--- src/rtl/cpu_mem_pkg.sv ---
// rtl/cpu_mem_pkg.sv - shared funct3, memory mode, fault code and LSU state definitions
package cpu_mem_pkg;

  localparam logic [2:0] F3_LB  = 3'b000;
  localparam logic [2:0] F3_LH  = 3'b001;
  localparam logic [2:0] F3_LW  = 3'b010;
  localparam logic [2:0] F3_LBU = 3'b100;
  localparam logic [2:0] F3_LHU = 3'b101;

  localparam logic [1:0] MODE_W = 2'b00;
  localparam logic [1:0] MODE_B = 2'b01;
  localparam logic [1:0] MODE_H = 2'b10;

  localparam logic [1:0] FAULT_NONE     = 2'b00;
  localparam logic [1:0] FAULT_MISALIGN = 2'b01;
  localparam logic [1:0] FAULT_ACCESS   = 2'b10;
  localparam logic [1:0] FAULT_TIMEOUT  = 2'b11;

  typedef enum logic [2:0] {
    LSU_IDLE,
    LSU_ISSUE,
    LSU_WAIT,
    LSU_RESP,
    LSU_FAULT
  } lsu_state_e;

  // Access size field of funct3 (bits [1:0]) to the memory's instr_mode encoding.
  function automatic logic [1:0] size_to_mode(input logic [1:0] size);
    case (size)
      2'b00:   return MODE_B;
      2'b01:   return MODE_H;
      default: return MODE_W;
    endcase
  endfunction

endpackage

--- src/rtl/load_extend.sv ---
// rtl/load_extend.sv - sign/zero extension of raw memory data according to load funct3
module load_extend
  import cpu_mem_pkg::*;
(
  input  logic [2:0]  funct3,
  input  logic [31:0] raw,
  output logic [31:0] result
);

  // Upper bytes are always masked here; the memory may return anything above the access size.
  always_comb begin
    result = raw;
    case (funct3)
      F3_LB:   result = {{24{raw[7]}}, raw[7:0]};
      F3_LBU:  result = {24'h00_0000, raw[7:0]};
      F3_LH:   result = {{16{raw[15]}}, raw[15:0]};
      F3_LHU:  result = {16'h0000, raw[15:0]};
      default: result = raw;
    endcase
  end

endmodule

--- src/rtl/load_store_unit.sv ---
// rtl/load_store_unit.sv - single-outstanding load/store initiator for the byte-addressed memory controller
module load_store_unit
  import cpu_mem_pkg::*;
#(
  parameter int ADDR_W         = 24,
  parameter int TIMEOUT_CYCLES = 15
) (
  input  logic              clk,
  input  logic              rst_n,
  input  logic              req_valid,
  output logic              req_ready,
  input  logic              req_we,
  input  logic [2:0]        req_funct3,
  input  logic [31:0]       req_addr,
  input  logic [31:0]       req_wdata,
  output logic              rsp_valid,
  output logic [31:0]       rsp_rdata,
  output logic              rsp_fault,
  output logic [1:0]        rsp_fault_code,
  output logic              mem_enable,
  output logic [ADDR_W-1:0] mem_addr,
  output logic              mem_we,
  output logic [31:0]       mem_wdata,
  output logic [1:0]        mem_instr_mode,
  input  logic [31:0]       mem_rdata,
  input  logic              mem_op_r
);

  localparam logic [7:0] TIMEOUT_LIMIT = 8'(TIMEOUT_CYCLES);

  lsu_state_e  state;
  logic [7:0]  wait_cnt;
  logic [7:0]  cnt_next;
  logic [2:0]  lat_funct3;
  logic        lat_we;
  logic        f3_legal;
  logic        access_fault;
  logic        misaligned;
  logic [31:0] ext_data;

  assign req_ready = (state == LSU_IDLE);
  assign cnt_next  = wait_cnt + 8'd1;

  always_comb begin
    f3_legal     = req_funct3 inside {F3_LB, F3_LH, F3_LW, F3_LBU, F3_LHU};
    access_fault = !f3_legal || (req_we && req_funct3[2]) || ((req_addr >> ADDR_W) != 32'd0);
    misaligned   = ((req_funct3[1:0] == 2'b10) && (req_addr[1:0] != 2'b00)) ||
                   ((req_funct3[1:0] == 2'b01) && req_addr[0]);
  end

  load_extend u_load_extend (
    .funct3 (lat_funct3),
    .raw    (mem_rdata),
    .result (ext_data)
  );

  always_ff @(posedge clk or negedge rst_n) begin
    if (!rst_n) begin
      state          <= LSU_IDLE;
      wait_cnt       <= 8'd0;
      lat_funct3     <= 3'b000;
      lat_we         <= 1'b0;
      rsp_valid      <= 1'b0;
      rsp_rdata      <= 32'd0;
      rsp_fault      <= 1'b0;
      rsp_fault_code <= FAULT_NONE;
      mem_enable     <= 1'b0;
      mem_addr       <= '0;
      mem_we         <= 1'b0;
      mem_wdata      <= 32'd0;
      mem_instr_mode <= MODE_W;
    end else begin
      case (state)
        LSU_IDLE: begin
          if (req_valid) begin
            lat_funct3 <= req_funct3;
            lat_we     <= req_we;
            if (access_fault) begin
              state          <= LSU_FAULT;
              rsp_valid      <= 1'b1;
              rsp_fault      <= 1'b1;
              rsp_fault_code <= FAULT_ACCESS;
            end else if (misaligned) begin
              state          <= LSU_FAULT;
              rsp_valid      <= 1'b1;
              rsp_fault      <= 1'b1;
              rsp_fault_code <= FAULT_MISALIGN;
            end else begin
              // Memory-side fields stay put until the next good request, covering the whole WAIT.
              state          <= LSU_ISSUE;
              mem_enable     <= 1'b1;
              mem_addr       <= req_addr[ADDR_W-1:0];
              mem_we         <= req_we;
              mem_wdata      <= req_wdata;
              mem_instr_mode <= size_to_mode(req_funct3[1:0]);
            end
          end
        end
        LSU_ISSUE: begin
          mem_enable <= 1'b0;
          wait_cnt   <= 8'd0;
          state      <= LSU_WAIT;
        end
        LSU_WAIT: begin
          // Completion takes priority over a timeout landing on the same cycle.
          if (mem_op_r) begin
            state          <= LSU_RESP;
            rsp_valid      <= 1'b1;
            rsp_fault      <= 1'b0;
            rsp_fault_code <= FAULT_NONE;
            rsp_rdata      <= lat_we ? 32'd0 : ext_data;
          end else begin
            wait_cnt <= cnt_next;
            if (cnt_next == TIMEOUT_LIMIT) begin
              state          <= LSU_FAULT;
              rsp_valid      <= 1'b1;
              rsp_fault      <= 1'b1;
              rsp_fault_code <= FAULT_TIMEOUT;
            end
          end
        end
        LSU_RESP, LSU_FAULT: begin
          state          <= LSU_IDLE;
          rsp_valid      <= 1'b0;
          rsp_fault      <= 1'b0;
          rsp_fault_code <= FAULT_NONE;
          rsp_rdata      <= 32'd0;
        end
        default: state <= LSU_IDLE;
      endcase
    end
  end

endmodule

--- config.mk ---
export PLATFORM = asap7
export DESIGN_NAME = load_store_unit
export DESIGN_NICKNAME = d
export VERILOG_FILES = /design/src/rtl/cpu_mem_pkg.sv /design/src/rtl/load_extend.sv /design/src/rtl/load_store_unit.sv
export SDC_FILE = /design/constraint.sdc
export NUM_CORES = 1
export LEC_CHECK = 0
export ABC_AREA = 1
export BUFFER_PORTS_ARGS = -buffer_cell BUFx2_ASAP7_75t_R
export CAP_MARGIN = 20
export CORE_ASPECT_RATIO = 0.7
export CORE_UTILIZATION = 56
export CORNER = BC
export DETAILED_ROUTE_END_ITERATION = 10
export MAX_ROUTING_LAYER = M5
export PLACE_DENSITY_LB_ADDON = 0.05
export SETUP_SLACK_MARGIN = 10.0
export SLEW_MARGIN = 20
export SYNTH_ARGS = -nofsm -noshare
export SYNTH_HDL_FRONTEND = slang
export SYNTH_SLANG_ARGS = --single-unit
--- constraint.sdc ---
# times in ps, capacitances in fF
create_clock -name clk -period 300 [get_ports clk]
set_input_delay 60 -clock clk [delete_from_list [all_inputs] [get_ports clk]]
set_output_delay 60 -clock clk [all_outputs]
set_load 5 [all_outputs]
--- asap7_excerpts/config.mk ---
# From asap7/config.mk (excerpt)
# The design's config.mk overrides what is set with ?=.
export DONT_USE_CELLS          = *x1p*_ASAP7* *xp*_ASAP7*
export DONT_USE_CELLS          += SDF* ICG*
export PLACE_DENSITY ?= 0.60
export MIN_ROUTING_LAYER       ?= M2
export MIN_CLK_ROUTING_LAYER   ?= M4
export MAX_ROUTING_LAYER       ?= M7
--- asap7_excerpts/tech.lef ---
# From asap7/lef/asap7_tech_1x_201209.lef (excerpt)
LAYER M2
  TYPE ROUTING ;
  DIRECTION HORIZONTAL ;
  WIDTH 0.018 ;
  PITCH 0.045 0.036 ;
END M2
LAYER M3
  TYPE ROUTING ;
  DIRECTION VERTICAL ;
  PITCH 0.036 ;
  WIDTH 0.018 ;
END M3
LAYER M4
  TYPE ROUTING ;
  DIRECTION HORIZONTAL ;
  PITCH 0.048 ;
  WIDTH 0.024 ;
END M4
LAYER M5
  TYPE ROUTING ;
  DIRECTION VERTICAL ;
  PITCH 0.048 ;
  WIDTH 0.024 ;
END M5
LAYER M6
  TYPE ROUTING ;
  DIRECTION HORIZONTAL ;
  PITCH 0.064 ;
  WIDTH 0.032 ;
END M6
LAYER M7
  TYPE ROUTING ;
  DIRECTION VERTICAL ;
  PITCH 0.064 ;
  WIDTH 0.032 ;
  TYPE ROUTING ;
  DIRECTION VERTICAL ;
END M7
# From asap7/lef/asap7sc7p5t_28_R_1x_220121a.lef (excerpt)
SITE asap7sc7p5t
  CLASS CORE ;
  SIZE 0.054 BY 0.270 ;
END asap7sc7p5t
--- asap7_excerpts/setRC.tcl ---
# From asap7/setRC.tcl (excerpt)
# kohm/um and fF/um, for estimates until the routed wires are extracted.
set_layer_rc -layer M2 -resistance 4.62311E-02 -capacitance 1.84542E-01
set_layer_rc -layer M3 -resistance 3.63251E-02 -capacitance 1.53955E-01
set_layer_rc -layer M4 -resistance 2.03083E-02 -capacitance 1.89434E-01
set_layer_rc -layer M5 -resistance 1.93005E-02 -capacitance 1.71593E-01
set_layer_rc -layer M6 -resistance 1.18619E-02 -capacitance 1.76146E-01
set_layer_rc -layer M7 -resistance 1.25311E-02 -capacitance 1.47030E-01
set_wire_rc -signal -resistance 3.23151E-02 -capacitance 1.73323E-01
set_wire_rc -clock -resistance 5.13971E-02 -capacitance 1.44549E-01
--- asap7_excerpts/cells.lib ---
/* Excerpt of the cell library that the flow read, with its values unchanged. It holds, for a
   selection of cell families, the type with the most instances after synthesis (run 1). It also
   covers part of the worst setup path after synthesis (run 1). Delay tables are given for some arcs
   of that path, cut to the rows and columns near its slews and loads. Where several tables fit an
   arc's edges, the slowest sets its delay; tables that set no delay on this path are left out. The
   other tables are samples, cut to their first index points. All files have the units and
   conditions of the first. Everything else is left out. */
/* asap7/lib/NLDM/asap7sc7p5t_AO_RVT_FF_nldm_211120.lib.gz */
library (asap7sc7p5t_AO_RVT_FF_nldm_211120) {
  delay_model : table_lookup;
  capacitive_load_unit (1,ff);
  leakage_power_unit : "1pW";
  time_unit : "1ps";
  voltage_unit : "1V";
  nom_temperature : 0;
  nom_voltage : 0.77;
  operating_conditions (PVT_0P77V_0C) {
    process : 1;
    temperature : 0;
    voltage : 0.77;
  }
  lu_table_template (delay_template_7x7_x1) {
    variable_1 : input_net_transition;
    variable_2 : total_output_net_capacitance;
  }
  cell (AO21x1_ASAP7_75t_R) {
    area : 0.08748;
    leakage_power () {
      value : 82.0151;
    }
    pin (Y) {
      direction : output;
      function : "(A1 * A2) + (B)";
    }
    pin (A1) {
      direction : input;
      capacitance : 0.620008;
    }
    pin (A2) {
      direction : input;
      capacitance : 0.634173;
    }
    pin (B) {
      direction : input;
      capacitance : 0.634463;
    }
  }
  cell (AO21x2_ASAP7_75t_R) {
    area : 0.10206;
    pin (Y) {
      direction : output;
      function : "(A1 * A2) + (B)";
      timing () {
        related_pin : "B";
        timing_sense : positive_unate;
        timing_type : combinational;
        when : "(!A1 * A2)";
        cell_rise (delay_template_7x7_x1) {
          index_1 ("10, 20");
          index_2 ("1.44, 2.88, 5.76");
          values ( \
            "13.3961, 15.6574, 19.7166", \
            "15.9764, 18.2653, 22.3374" \
          );
        }
      }
    }
    pin (A1) {
      direction : input;
      capacitance : 0.619635;
    }
    pin (A2) {
      direction : input;
      capacitance : 0.635558;
    }
    pin (B) {
      direction : input;
      capacitance : 0.635811;
    }
  }
  cell (AOI211x1_ASAP7_75t_R) {
    area : 0.17496;
    pin (Y) {
      direction : output;
      function : "(!A1 * !B * !C) + (!A2 * !B * !C)";
      timing () {
        related_pin : "A2";
        timing_sense : negative_unate;
        timing_type : combinational;
        cell_fall (delay_template_7x7_x1) {
          index_1 ("10, 20");
          index_2 ("1.44, 2.88, 5.76, 11.52");
          values ( \
            "16.0339, 21.8739, 33.5663, 56.4637", \
            "18.989, 24.9554, 36.5249, 59.4617" \
          );
        }
      }
    }
    pin (A1) {
      direction : input;
      capacitance : 0.91577;
    }
    pin (A2) {
      direction : input;
      capacitance : 0.997;
    }
    pin (B) {
      direction : input;
      capacitance : 0.975073;
    }
    pin (C) {
      direction : input;
      capacitance : 1.05968;
    }
  }
}
/* asap7/lib/NLDM/asap7sc7p5t_INVBUF_RVT_FF_nldm_220122.lib.gz */
library (asap7sc7p5t_INVBUF_RVT_FF_nldm_211120) {
  lu_table_template (delay_template_7x7_x1) {
    variable_1 : input_net_transition;
    variable_2 : total_output_net_capacitance;
  }
  cell (BUFx2_ASAP7_75t_R) {
    area : 0.0729;
    leakage_power () {
      value : 86.9786;
    }
    pin (Y) {
      direction : output;
      function : "A";
    }
    pin (A) {
      direction : input;
      capacitance : 0.577042;
    }
  }
  cell (BUFx6f_ASAP7_75t_R) {
    area : 0.1458;
    pin (Y) {
      direction : output;
      function : "A";
      timing () {
        related_pin : "A";
        timing_sense : positive_unate;
        timing_type : combinational;
        cell_rise (delay_template_7x7_x1) {
          index_1 ("5, 10");
          index_2 ("5.76, 11.52");
          values ( \
            "12.8783, 15.8158", \
            "14.4453, 17.3573" \
          );
        }
      }
    }
    pin (A) {
      direction : input;
      capacitance : 1.33316;
    }
  }
  cell (INVx1_ASAP7_75t_R) {
    area : 0.04374;
    leakage_power () {
      value : 32.6162;
    }
    pin (Y) {
      direction : output;
      function : "!A";
    }
    pin (A) {
      direction : input;
      capacitance : 0.683716;
    }
  }
}
/* asap7/lib/NLDM/asap7sc7p5t_SIMPLE_RVT_FF_nldm_211120.lib.gz */
library (asap7sc7p5t_SIMPLE_RVT_FF_nldm_250407) {
  lu_table_template (delay_template_7x7) {
    variable_1 : input_net_transition;
    variable_2 : total_output_net_capacitance;
  }
  cell (AND2x4_ASAP7_75t_R) {
    area : 0.1458;
    pin (Y) {
      direction : output;
      function : "(A * B)";
      timing () {
        related_pin : "A";
        timing_sense : positive_unate;
        timing_type : combinational;
        cell_fall (delay_template_7x7) {
          index_1 ("20, 40, 80");
          index_2 ("5.76, 11.52, 23.04");
          values ( \
            "21.5035, 25.3264, 32.3034", \
            "26.717, 30.6194, 37.6596", \
            "34.1595, 38.2088, 45.3328" \
          );
        }
      }
    }
    pin (A) {
      direction : input;
      capacitance : 1.12829;
    }
    pin (B) {
      direction : input;
      capacitance : 1.0873;
    }
  }
  cell (NOR2x1_ASAP7_75t_R) {
    area : 0.08748;
    cell_leakage_power : 45.8729;
    leakage_power () {
      value : 45.8729;
    }
    pin (Y) {
      direction : output;
      function : "(!A * !B)";
      timing () {
        related_pin : "B";
        timing_sense : negative_unate;
        timing_type : combinational;
        cell_rise (delay_template_7x7) {
          index_1 ("10, 20, 40");
          index_2 ("0.72, 1.44, 2.88");
          values ( \
            "7.35075, 9.4301, 13.2457", \
            "9.11875, 11.9025, 16.3684", \
            "11.4874, 15.1058, 20.9371" \
          );
        }
      }
    }
    pin (A) {
      direction : input;
      capacitance : 1.08944;
    }
    pin (B) {
      direction : input;
      capacitance : 1.10419;
    }
  }
  cell (XOR2x1_ASAP7_75t_R) {
    area : 0.17496;
    pin (Y) {
      direction : output;
      function : "(A * !B) + (!A * B)";
      timing () {
        related_pin : "B";
        timing_sense : positive_unate;
        timing_type : combinational;
        when : "!A";
        cell_rise (delay_template_7x7) {
          index_1 ("5, 10, 20");
          index_2 ("0.72, 1.44, 2.88");
          values ( \
            "13.5361, 15.4472, 19.0917", \
            "14.7802, 16.7074, 20.405", \
            "16.7028, 18.7044, 22.4823" \
          );
        }
      }
    }
    pin (A) {
      direction : input;
      capacitance : 1.70045;
    }
    pin (B) {
      direction : input;
      capacitance : 1.69692;
    }
  }
}
/* asap7/lib/NLDM/asap7sc7p5t_SEQ_RVT_FF_nldm_220123.lib */
library (asap7sc7p5t_SEQ_RVT_FF_nldm_220123) {
  power_lut_template (passive_power_template_7x1) {
    variable_1 : input_transition_time;
  }
  cell (DFFASRHQNx1_ASAP7_75t_R) {
    area : 0.37908;
    leakage_power () {
      value : 190.671;
    }
    pin (QN) {
      direction : output;
      function : "IQN";
    }
    pin (CLK) {
      direction : input;
      capacitance : 0.503152;
      internal_power () {
        when : "(!D * !RESETN * !SETN * !QN)";
        rise_power (passive_power_template_7x1) {
          index_1 ("5, 10, 20");
          values ( \
            "0.3345, 0.32966, 0.324972" \
          );
        }
      }
    }
    pin (D) {
      direction : input;
      capacitance : 0.623429;
    }
    pin (RESETN) {
      direction : input;
      capacitance : 0.802909;
    }
    pin (SETN) {
      direction : input;
      capacitance : 1.16446;
    }
    ff (IQN,IQNN) {
      clear : "!SETN";
      clocked_on : "CLK";
      next_state : "!D";
      preset : "!RESETN";
    }
  }
}
# Word-level counts from Yosys, hierarchy flattened
# Index checks and enable logic that the tools add are counted.
op_classes:
  n_addsub: 1
  n_mux: 31
  bitwise_logic: 2
  n_eq_ne: 21
  n_reduce_logical: 26
op_table:
  columns: ["operator", "n"]
  rows:
  - ["$pmux W32 S4", 1]
  - ["$mux W32", 2]
  - ["$pmux W32 S2", 1]
  - ["$reduce_bool A32 Y1", 1]
  - ["$pmux W8 S2", 1]
  - ["$eq A3 B3 Y1 const B", 5]
  - ["$mux W3", 5]
  - ["$reduce_and A4 Y1", 3]
  - ["$mux W2", 5]
  - ["$ne A2 B2 Y1 const B", 5]
  - ["$eq A3 B1 Y1 const B", 3]
  - ["$eq A3 B2 Y1 const B", 3]
  - ["$logic_not A3 Y1", 3]
  - ["$mux W1", 9]
  - ["$pmux W3 S3", 1]
  - ["$add A8 B1 Y8 const B", 1]
  - ["$eq A8 B4 Y1 const B", 1]
  - ["$mux W8", 1]
  - ["$reduce_and A2 Y1", 4]
  - ["$reduce_bool A2 Y1", 4]
  - ["$pmux W1 S3", 2]
  - ["$pmux W2 S3", 1]
  - ["$reduce_bool A5 Y1", 1]
  - ["$pmux W2 S2", 1]
  - ["12 further kinds", 17]
totals:
  out_inout_bits: 97
  regBits: 111
  input_bits: 104
  wordCells: 94

# Longest topological paths before layout
# Gate-level depths: netlist (run 1).
depth:
  word_depth: 8
  depth_mapped: 10
  ltp_nobuf: 10

# Hierarchy
# From an unflattened synthesis (run 1), not the netlist that was laid out.
unflattened:
  hier_cells: 623
  hier_area_um2: 85.031
by_module_without_submodules:
  columns: ["module", "n_inst", "cells_each", "area_each_um2", "seq_area_each_um2"]
  rows:
  - ["load_store_unit", 1, 554, 77.697, 42.078]
  - ["load_extend", 1, 69, 7.334, 0.000]

# Worst setup path before layout (run 1)
# OpenSTA, ideal clock, no wires.
synth_path:
  path_kind: "input port to flip-flop"
  start: "input port req_funct3[1]"
  end: "register mem_we"
  stages: 7
  t_arrival_ps: 193.3
  required_ps: 285.3
  setup_slack_ps: 92.1
  setup_time_ps: 14.7
  n_path_buf: 2
  path_cell_list: "BUFx6f > XOR2x1 > AOI211x1 > AND2x4 > BUFx3 > NOR2x1 > AO21x2"
synth_between:
  elab_chain_cells: 7
  elab_cells_between_ends: 17
  classes_between: "eq/ne (6); bitwise (2); reduce/logical (9)"
synth_lines:
  columns: ["element", "line", "rtl"]
  rows:
  - ["from (decl)", "load_store_unit.sv:13", "input logic [2:0] req_funct3,"]
  - ["$eq A3 B1 Y1, or another cell as far along", "load_store_unit.sv:45", "f3_legal = req_funct3 inside {F3_LB, F3_LH, F3_LW, F3_LBU, F3_LHU};"]
  - ["$reduce_bool A5 Y1", "load_store_unit.sv:45", null]
  - ["$logic_not A1 Y1", "load_store_unit.sv:46", "access_fault = !f3_legal || (req_we && req_funct3[2]) || ((req_addr >> ADDR_W) != 32'd0);"]
  - ["$logic_or A1 B1 Y1 (2 in series)", "load_store_unit.sv:46", null]
  - ["$not A1 Y1 (no line)", null, null]
  - ["$reduce_and A4 Y1 (no line) *", null, null]
  - ["to (signal assigned)", "load_store_unit.sv:93", "mem_we <= req_we;"]
  - ["to (decl)", "load_store_unit.sv:22", "output logic mem_we,"]
# Mark *: on every way between the ends. The rest lies on a longest branch, timed or not.
# A chain may end at the register's enable or synchronous reset.

# Worst setup path in the final report (run 1)
layout_path:
  start: "register state[2]"
  end: "output port req_ready"
layout_between:
  elab_chain_cells: 1
layout_lines:
  columns: ["element", "line", "rtl"]
  rows:
  - ["from (decl)", "load_store_unit.sv:31", "lsu_state_e state;"]
  - ["from (signal assigned)", "load_store_unit.sv:59", "state <= LSU_IDLE;"]
  - ["from (signal assigned)", "load_store_unit.sv:79", "state <= LSU_FAULT;"]
  - ["from (signal assigned)", "load_store_unit.sv:84", "state <= LSU_FAULT;"]
  - ["$logic_not A3 Y1", "load_store_unit.sv:41", "assign req_ready = (state == LSU_IDLE);"]
  - ["to (decl)", "load_store_unit.sv:11", "output logic req_ready,"]
# Every way passes these cells.

# Cells and area after synthesis (run 1), for the excerpt's cell types
synth_cell_usage:
  columns: ["lib_cell", "n", "total_area_um2"]
  rows:
  - ["INVx1", 118, 5.161]
  - ["DFFASRHQNx1", 111, 42.078]
  - ["NOR2x1", 90, 7.873]
  - ["AO21x1", 66, 5.774]
  - ["AO21x2", 28, 2.858]
  - ["BUFx2", 12, 0.875]
  - ["BUFx6f", 5, 0.729]
  - ["AOI211x1", 3, 0.525]
  - ["AND2x4", 2, 0.292]
  - ["XOR2x1", 1, 0.175]
  - ["other types (20)", 102, 12.233]
  - ["total", 538, 78.572]

# Cell delays on the worst setup path before layout (run 1)
# OpenSTA, ideal clock, no wires.
synth_launch:
  path_kind: "input port to flip-flop"
  port_arrival_ps: 60.0
synth_arcs:
  columns: ["lib_cell", "arc", "edge_in_out", "input_transition_ps", "load_cap_fF", "cell_delay_ps", "out_arrival_ps"]
  rows:
  - ["BUFx6f", "A -> Y", "rise -> rise", 0.0, 5.85, 11.4, 71.4]
  - ["XOR2x1", "B -> Y", "rise -> rise", 9.2, 0.98, 15.3, 86.6]
  - ["AOI211x1", "A2 -> Y", "rise -> fall", 12.2, 5.03, 31.3, 117.9]
  - ["AND2x4", "A -> Y", "fall -> fall", 54.2, 7.17, 30.3, 148.2]
  - ["BUFx3", "A -> Y", "fall -> fall", 13.6, 11.02, 23.6, 171.9]
  - ["NOR2x1", "B -> Y", "fall -> rise", 21.2, 0.63, 8.9, 180.8]
  - ["AO21x2", "B -> Y", "rise -> rise", 11.6, 0.62, 12.5, 193.3]
synth_capture:
  t_arrival_ps: 193.3
  required_ps: 285.3
  setup_slack_ps: 92.1

==> results of run 1 <==
[metrics by stage]
stage                     power (mW)  utilization  std cells
after floorplan                 1.32            -        648
after global placement          1.47        0.715        901
after detailed placement        1.48        0.715        901
after CTS                       1.80        0.730        917
after global routing            1.86        0.730        917
final                           1.80        0.730        917
[worst reg2reg max path, delay by kind of cell, from the launching register on]
| family | cells | stage delay (ps) |
|---|---|---|
| AO/OA/AOI/OAI | 1 | 13 |
| AND/OR/NAND/NOR | 5 | 115 |
| buffers and inverters | 1 | 39 |
| flip-flops | 1 | 65 |
[Yosys cell counts (7+ instances only)]
cell type	count
INVx1	118
DFFASRHQNx1	111
AO21x1	66
BUFx2	12
AND3x1	7
NOR2x1	90
NAND2x1	10
OAI21x1	7
AOI21x1	7
AO22x1	35
AO21x2	28
[layer usage]
layer | vias to the layer above | track usage | part of all wire
M1 | 2168 | - | -
M2 | 3059 | 0.243 | 0.36
M3 | 423 | 0.199 | 0.44
M4 | 123 | 0.0411 | 0.12
M5 | 0 | 0.0451 | 0.079
M6 | 0 | - | 0
M7 | - | - | 0
[state kept, by name (all words and copies together), names as in the netlist, 2 cells and up]
signal	cells
wait_cnt	8
mem_addr	24
mem_instr_mode	2
rsp_fault_code	2
mem_wdata	32
rsp_rdata	32
state	3
lat_funct3	3
[final cells by class]
class | count | area [um^2]
multi-input cells | 280 | 28.3
repair buffers | 206 | 15.3
clock buffers | 12 | 1.56
well taps | 72 | 2.10
flip-flops and latches | 111 | 42.1
fillers | 753 | 37.0
inverters | 121 | 5.34
tie cells | 111 | 4.86
clock inverters | 4 | 0.394
[logic make-up (layout without fill, tap and decap cells)]
| kind of cell | count (synthesis) | after routing | synth area share |
|---|---|---|---|
| other cells | 1 | 111 | 0.000557 |
| simple gates | 128 | 128 | 0.154 |
| xor+xnor | 3 | 3 | 0.00631 |
| compound gates | 149 | 149 | 0.200 |
| flops | 111 | 111 | 0.536 |
| buf+inv | 146 | 343 | 0.104 |
[cell usage in the layout (no fill, tap or decap), types with 3 or more instances in the layout]
master       synthesis  routed
AND2x2               5       5
AND3x1               7       7
AO21x1              66      66
AO21x2              28      28
AO22x1              35      35
AOI211x1             3       3
AOI21x1              7       7
BUFx2               12     200
BUFx4                0       9
BUFx6f               5       4
DFFASRHQNx1        111     111
INVx1              118     118
INVx2                3       3
INVx5                0       3
NAND2x1             10      10
NAND3x1              4       4
NOR2x1              90      90
NOR2x2               3       3
OAI21x1              7       7
TIEHIx1              1     111
[power groups by stage]
stage | sequential [mW] | combinational (mW) | clock [mW]
after global routing | 0.689 | 0.816 | 0.351
after floorplan | 0.683 | 0.633 | 0
after CTS | 0.683 | 0.783 | 0.337
after global placement | 0.697 | 0.770 | 0
after detailed placement | 0.699 | 0.780 | 0
final | 0.684 | 0.783 | 0.333
[worst max path at each step]
stage | startpoint | end | slack, ps | cells after the start
floorplan | req_funct3[1] | mem_we | 92 | 7
finish | state[2] | req_ready | 41 | 4
detailed placement | req_funct3[0] | mem_addr[1] | 44 | 8
CTS | state[2] | req_ready | 41 | 4
global route | state[2] | req_ready | 35 | 4
global placement | req_funct3[0] | mem_wdata[2] | 46 | 8
==> run metrics, run 1 <==
WS Path Type flop to output port; Worst path slowest cell DFFASRHQNx1; gpl congestion 0.620; first-pass GRT wire length 2650 um; Mapped Area 78.6 um^2; Area growth, synth to finish 27.2%; RR Endpoint mem_instr_mode[1]; CTS tree done; share of the yosys chip area belonging to registers 0.536; Die Wd 16.2 um; Max Freq roughly 3900 MHz; Synth Instances 538; Most used DFF post-synth DFFASRHQNx1; largest net degree at the start of global routing 112; DRC errors left 0; M3 WL post-DR 740 um; internal power 1.06 mW; CTS sink count 111; DR pass1 iterations 3; Hold Vio Cnt, Final 0; DR vias 5773; number of diodes 0; Worst setup EP type output port; Worst path max stage delay around 65 ps; RSZ-0062 raised after global routing false; Startpoint Class flop; min Tclk post-route around 260 ps; Routed WL 1670 um; Least-Margin Pin Slew 261 ps; post-route antenna net violation count 0; GRT Total Usage 0.139; Req. time, crit path 240 ps; top-area cell type share of the netlist area 0.536; CTS Buffer Depth 2; Min-Delay Path Class input port to flop; Nets between 900 and 1000; final worst slack roughly 41 ps; DP Wirelength between 1000 and 1500 um; library cells used by synthesis 30; Setup violations, final 0; HP Start req_wdata[27]; worst skew pair latency 50 ps; fin area around 100 um^2; total die area 192 um^2; buffer and inverter count on the worst path 2; # IOs 201; static leakage 53.5 nW; pre-CTS setup slack 44.0 ps; H-Tree Depth 3; power density over the cells between 15000 and 20000 nW/um^2; maximum fanout along the worst path 8; crit path DAT around 200 ps; # Post-CTS Setup Buffers 0; count of state elements after synthesis between 100 and 150; Net Switching about 740 uW; wire length per cell 1.82 um; cell count of the worst hold path 2; Vert. Die Dim around 12 um; M4 WL post-DR 203 um; Slew Limit Fails 0; share of flip-flops with an asynchronous set or reset 1.00; R2R depth 7; status complete, no violations; vias in the first global route 5502; Worst IR Drop VDD 6800 uV; via density per instance 6.30; M2 wire length just under 600 um; Synth warnings 1; Max Cap Viol 0; num rows 36; Net Sw Frac 0.410; cell taking the most area after synthesis DFFASRHQNx1; Clk pwr share 0.185; setup TNS 0 ps; cts bufs inserted 9; hold_buf cts 0; CTS resizes 0; Slew HR 0.186; Setup Skew 3.52 ps; Worst Hold End mem_wdata[27]; Avg Synthesized Cell Area 0.146 um^2; GRT overflow 0; clk slew on worst S/H paths approximately 25 ps; Initial Util 0.574; combinational power share 0.435; Top Family by Delay on Critical Path flip-flops; WHS around 20 ps; DR iter-0 viols around 130; ranking of synthesized cells by area DFFASRHQNx1, NOR2x1, AO21x1, INVx1, AO22x1; critical-path cell list AND2x4 -> NAND2x2 -> INVx2 -> BUFx2; sequential power share 0.380; Clock Tree Root BUFx4; reg2reg start state[2]; core area about 140 um^2; slack of the worst reg-to-reg path 56 ps; Area after DPL 98.0 um^2; final period utilization 0.863; Port Buf Inserts 200; share of layout cells above drive strength 1 0.320
Note: power is estimated with default switching activity, not from simulation.
==> run 2: changes to the inputs <==
Settings changed: CORE_UTILIZATION 56 to 52.
Clock period 300 ps to 240 ps, I/O delays scaled along.
==> run 2 against run 1 <==
Flip-flop and latch count is the same. Register-to-register slack worse by 34 ps. Cell count increased by 1.5%. Highest routed layer unchanged. Critical endpoint unchanged. Worst setup slack got worse by 23 ps.
==> run metrics, run 2 (synthesis gave the netlist of run 1 again) <==
internal power about 1.3 mW; Fillers 796; commonest non-fill, non-tap cells in the layout BUFx2, INVx1, DFFASRHQNx1, TIEHIx1, NOR2x1; Port Buf Inserts 200; FF+latch area 42.1 um^2; total die area 205 um^2; hold_buf cts 0; Least-Margin Pin Slew 91.4 ps; cell count along the critical path 4; Slew Limit Fails 0; cts bufs inserted 9; slack of the worst reg-to-reg path 22 ps; Worst setup EP type output port; first-pass GRT wire length 2720 um; Setup crit start state[2]; DRC errors left 0; final period utilization 0.923; DR iter-0 viols 116; Area after DPL between 90 and 100 um^2; CTS sink count 111; GRT Total Usage 0.134; M2 wire length 633 um; WS Path Type flop to output port; Setup violations, final 0; static leakage 54.8 nW; final worst slack 18.5 ps; via density per instance 6.20; setup TNS 0 ps; DR vias 5776; clk slew on worst S/H paths around 24 ps; Min-Delay Path Class input port to async pin; core area 146 um^2; worst skew pair latency between 50 and 60 ps; DR pass1 iterations 3; biggest regs mem_wdata x32, rsp_rdata x32, mem_addr x24; post-route antenna net violation count 0; GRT overflow 0; Nets 956; R2R depth 7; Vert. Die Dim about 12 um; Clk pwr share 0.175; Worst path max stage delay slightly below 50 ps; num rows 37; # IOs about 200; largest net degree at the start of global routing 41; combinational power share 0.448; Setup Skew roughly 4.9 ps; M4 WL post-DR 205 um; Clock Tree Root BUFx4; CTS Buffer Depth 2; Req. time, crit path between 150 and 200 ps; Initial Util 0.537; Top Family by Delay on Critical Path flip-flops; Die Wd 16.7 um; Routed WL ~1700 um; sequential power share 0.377; Hold Vio Cnt, Final 0; DP Wirelength 1310 um; WHS about 3.5 ps; Multi-input gate area 28.3 um^2; Worst path slowest cell DFFASRHQNx1; maximum fanout along the worst path 4; gpl congestion 0.599; crit path DAT between 150 and 200 ps; M3 WL post-DR around 710 um; Net Switching roughly 920 uW; Net Sw Frac 0.413; CTS tree done; number of diodes 0; status complete, no violations; reg2reg start state[1]; Worst IR Drop VDD 6850 uV; power density over the cells 22100 nW/um^2; H-Tree Depth 3; min Tclk post-route 222 ps; pre-CTS setup slack 25.6 ps; Max Cap Viol 0; vias in the first global route 5567; RSZ-0062 raised after global routing false; Startpoint Class flop; Area growth, synth to finish 28.7%; commonest non-fill, non-tap cell in the layout BUFx2; Max Freq 4510 MHz; Slew HR 0.714; buffer and inverter count on the worst path 2; wire length per cell 1.80 um; critical-path cell list AND2x4 -> NAND2x2 -> INVx2 -> BUFx3; share of layout cells above drive strength 1 0.329; fin area 101 um^2
==> run 2: changes by cell type in the layout (fill, tap and decap cells not counted) <==
cell    delta
BUFx12     -1
BUFx2      -1
BUFx3      +9
BUFx6f     +4
INVx3      +1
==> run 2: timing repair <==
action | CTS | global route
setup endpoints to repair | 1 | 1
setup buffers | 1 | 1
gates resized for setup | 0 | 1
==> run 2: worst reg2reg max path, stage delays in order, from the launching register on <==
cell         delay (ps)
DFFASRHQNx1          56
BUFx3                22
AND2x2               16
NOR2x1               10
AO21x1               18
NOR2x1               14
INVx2                30
AO22x1               39
==> run 2: cell type report <==
| cell class | instances | share of cell area |
|---|---|---|
| well taps | 74 | 0.0213 |
| clock inverters | 5 | 0.00461 |
| repair buffers | 218 | 0.164 |
| tie cells | 111 | 0.0480 |
| flip-flops and latches | 111 | 0.416 |
| inverters | 121 | 0.0528 |
| multi-input cells | 280 | 0.280 |
| clock buffers | 11 | 0.0131 |
==> run 2: per-stage QoR <==
step | power [mW] | instances | utilization
after global routing | 2.32 | 931 | 0.692
after detailed placement | 1.86 | 913 | 0.678
after CTS | 2.24 | 930 | 0.691
after global placement | 1.85 | 913 | 0.678
final | 2.24 | 931 | 0.692
after floorplan | 1.64 | 648 | -
==> run 2: path summary, 6_finish.rpt <==
| path | to |
|---|---|
| setup / recovery | req_ready |
| hold / removal | wait_cnt[5] |
| setup reg to reg | rsp_rdata[23] |
| hold reg to reg | rsp_fault_code[0] |
| max in group asynchronous | mem_addr[17] |
| min in group clk | mem_wdata[26] |
==> run 2: per-layer routing <==
metal  up-vias  global-route usage  part of all wire
M7           -                   -                 0
M6           0                   -                 0
M5           0              0.0439             0.076
M4         121              0.0418              0.12
M3         438               0.182              0.42
M2        3025               0.245              0.38
M1        2192                   -                 -
==> run 2: power by group through the flow <==
stage	combinational, mW	sequential [mW]	clock, mW
after detailed placement	0.992	0.867	0
after CTS	0.999	0.846	0.397
after floorplan	0.792	0.853	0
after global routing	1.05	0.850	0.419
after global placement	0.981	0.866	0
final	1.00	0.843	0.392
==> run 3: changes to the inputs <==
Settings changed: ABC_AREA 1 to default.
==> run 3 against run 2 <==
Cell count shrank 2.9%. Worst hold slack better by 2.8 ps. Die area shrank 2.9%. Largest cell class unchanged. Count of clock-buffer cells in the layout rose by 1. Largest power group unchanged. Via count grew 0.23%. Combinational power is 12% higher. Clock skew shrank 1.0 ps. Highest routed layer unchanged.
==> run metrics, run 3 <==
Req. time, crit path 279 ps; setup TNS 0 ps; static leakage 53.4 nW; DP Wirelength 1320 um; # IOs 201; ranking of synthesized cells by area DFFASRHQNx1, AO21x1, NOR2x1, INVx1, AO22x1; RSZ-0062 raised after global routing false; Area growth, synth to finish 29.6%; share of the yosys chip area belonging to registers 0.554; number of diodes 0; Routed WL 1700 um; Least-Margin Pin Slew about 87 ps; CTS tree done; Port Buf Inserts 200; status complete, no violations; share of layout cells above drive strength 1 0.355; Commonest cells post-synth DFFASRHQNx1, INVx1, AO21x1; Setup violations, final 0; clk slew on worst S/H paths about 23 ps; Synth warnings 1; maximum fanout along the worst path 36; Worst path slowest cell DFFASRHQNx1; CTS Buffer Depth 2; top-area cell type share of the netlist area 0.554; crit path DAT 259 ps; GRT overflow 0; Avg Synthesized Cell Area approximately 0.15 um^2; Fillers roughly 790; final period utilization 0.921; first-pass GRT wire length around 2700 um; Mapped Area 75.9 um^2; DRC errors left 0; CTS sink count 111; Startpoint Class flop; DR pass1 iterations 3; num rows 37; Min-Delay Path Class input port to flop; Initial Util 0.529; Worst setup EP type flop; Synth Instances 507; library cells used by synthesis 34; Setup Skew 3.86 ps; wire length per cell 1.88 um; DR iter-0 viols 167; FF+latch area approximately 42 um^2; Max Freq 4530 MHz; Multi-input gate area about 26 um^2; Most used DFF post-synth DFFASRHQNx1; DR vias just under 6000; Die Wd 16.4 um; cell taking the most area after synthesis DFFASRHQNx1; WS Path Type flop to flop; top-count cell post-synth DFFASRHQNx1; Clock Tree Root BUFx4; core area 143 um^2; via density per instance 6.40; count of state elements after synthesis 111; Hold Vio Cnt, Final 0; biggest regs mem_wdata x32, rsp_rdata x32, mem_addr x24; H-Tree Depth 3; Nets 929; total die area 199 um^2; Max Cap Viol 0; Vert. Die Dim about 12 um; post-route antenna net violation count 0; gpl congestion about 0.64; GRT Total Usage 0.137; power density over the cells 24400 nW/um^2; critical-path cell list NAND3x1 -> INVx2 -> NAND2x1 -> NOR2x2 -> BUFx6f -> BUFx3 -> OAI22x1; share of flip-flops with an asynchronous set or reset 1.00; Slew HR 0.727; commonest non-fill, non-tap cell in the layout BUFx2; Worst IR Drop VDD 7730 uV; largest net degree at the start of global routing 39; Worst path max stage delay 58 ps; Slew Limit Fails 0; vias in the first global route 5421; worst skew pair latency about 50 ps; overall power 2.40 mW; min Tclk post-route 221 ps; cts bufs inserted 9; commonest non-fill, non-tap cells in the layout BUFx2, DFFASRHQNx1, TIEHIx1
run 3: changes by cell type after synthesis, sizes merged, moves of 4 or more:
cell	before	now
AO21	94	90
OR4	0	6
NOR2	93	60
OR3	0	5
OR2	1	6
OA21	2	8
INV	121	107
run 3: area by class of cell:
cell class,count,share of cell area
sequential,111,0.428
multi-input combinational,263,0.265
timing repair buffer,222,0.171
tie,111,0.0494
inverter,107,0.0477
tap,74,0.0219
clock buffer,12,0.0132
clock inverter,4,0.00341
run 3: power breakdown:
part           internal, mW  switching, mW
registers             0.836         0.0830
clock network         0.140          0.227
logic                 0.462          0.657
total                  1.44          0.966
run 3: through the flow:
step	instances	setup WS (ps)	utilization	hold slack [ps]	instance area (um^2)
final	904	19.1	0.686	6.29	98.4
after global placement	886	7.27	0.673	38.0	96.6
after floorplan	617	15.6	-	31.1	80.7
after global routing	904	11.8	0.686	2.92	98.4
after CTS	903	16.0	0.685	4.88	98.3
after detailed placement	886	4.97	0.673	38.9	96.6
run 3: worst max-delay path, delay by kind of cell, from the launching register on:
| family | cells | cell delay, ps |
|---|---|---|
| buffers and inverters | 3 | 64 |
| flip-flops | 1 | 58 |
| AO/OA/AOI/OAI | 1 | 10 |
| AND/OR/NAND/NOR | 3 | 67 |
run 3: cell families (layout without fill, tap and decap cells):
| logic type | count (synthesis) | count (layout) | share of synthesized area |
|---|---|---|---|
| AO/OA/AOI/OAI | 149 | 149 | 0.207 |
| buffers and inverters | 132 | 345 | 0.101 |
| AND/OR/NAND/NOR | 114 | 114 | 0.137 |
| flip-flops | 111 | 111 | 0.554 |
| other | 1 | 111 | 0.000576 |
run 3: worst paths after layout:
path | slack (ps) | cells past startpoint | end | startpoint
setup / recovery | 19 | 7 | mem_we | state[2]
hold / removal | 6 | 2 | rsp_rdata[4] | mem_rdata[4]
setup reg to reg | 19 | 7 | mem_we | state[2]
hold reg to reg | 39 | 1 | lat_we | lat_we
max in group asynchronous | 165 | 3 | mem_enable | rst_n
min in group asynchronous | 11 | 2 | mem_addr[19] | rst_n
run 3: what timing repair did:
item,4_1_cts,5_1_grt
setup buffers,0,1
setup endpoints to repair,0,3
hold buffers,1,0
gates resized for setup,0,0
hold endpoints to repair,2,0
run 3: routing by layer:
| layer | global-route usage | routed length [um] | up-vias |
|---|---|---|---|
| M3 | 0.176 | 709 | 480 |
| M1 | - | - | 2157 |
| M5 | 0.0370 | 101 | 0 |
| M4 | 0.0523 | 255 | 112 |
| M6 | - | 0 | 0 |
| M7 | - | 0 | - |
| M2 | 0.261 | 635 | 3040 |
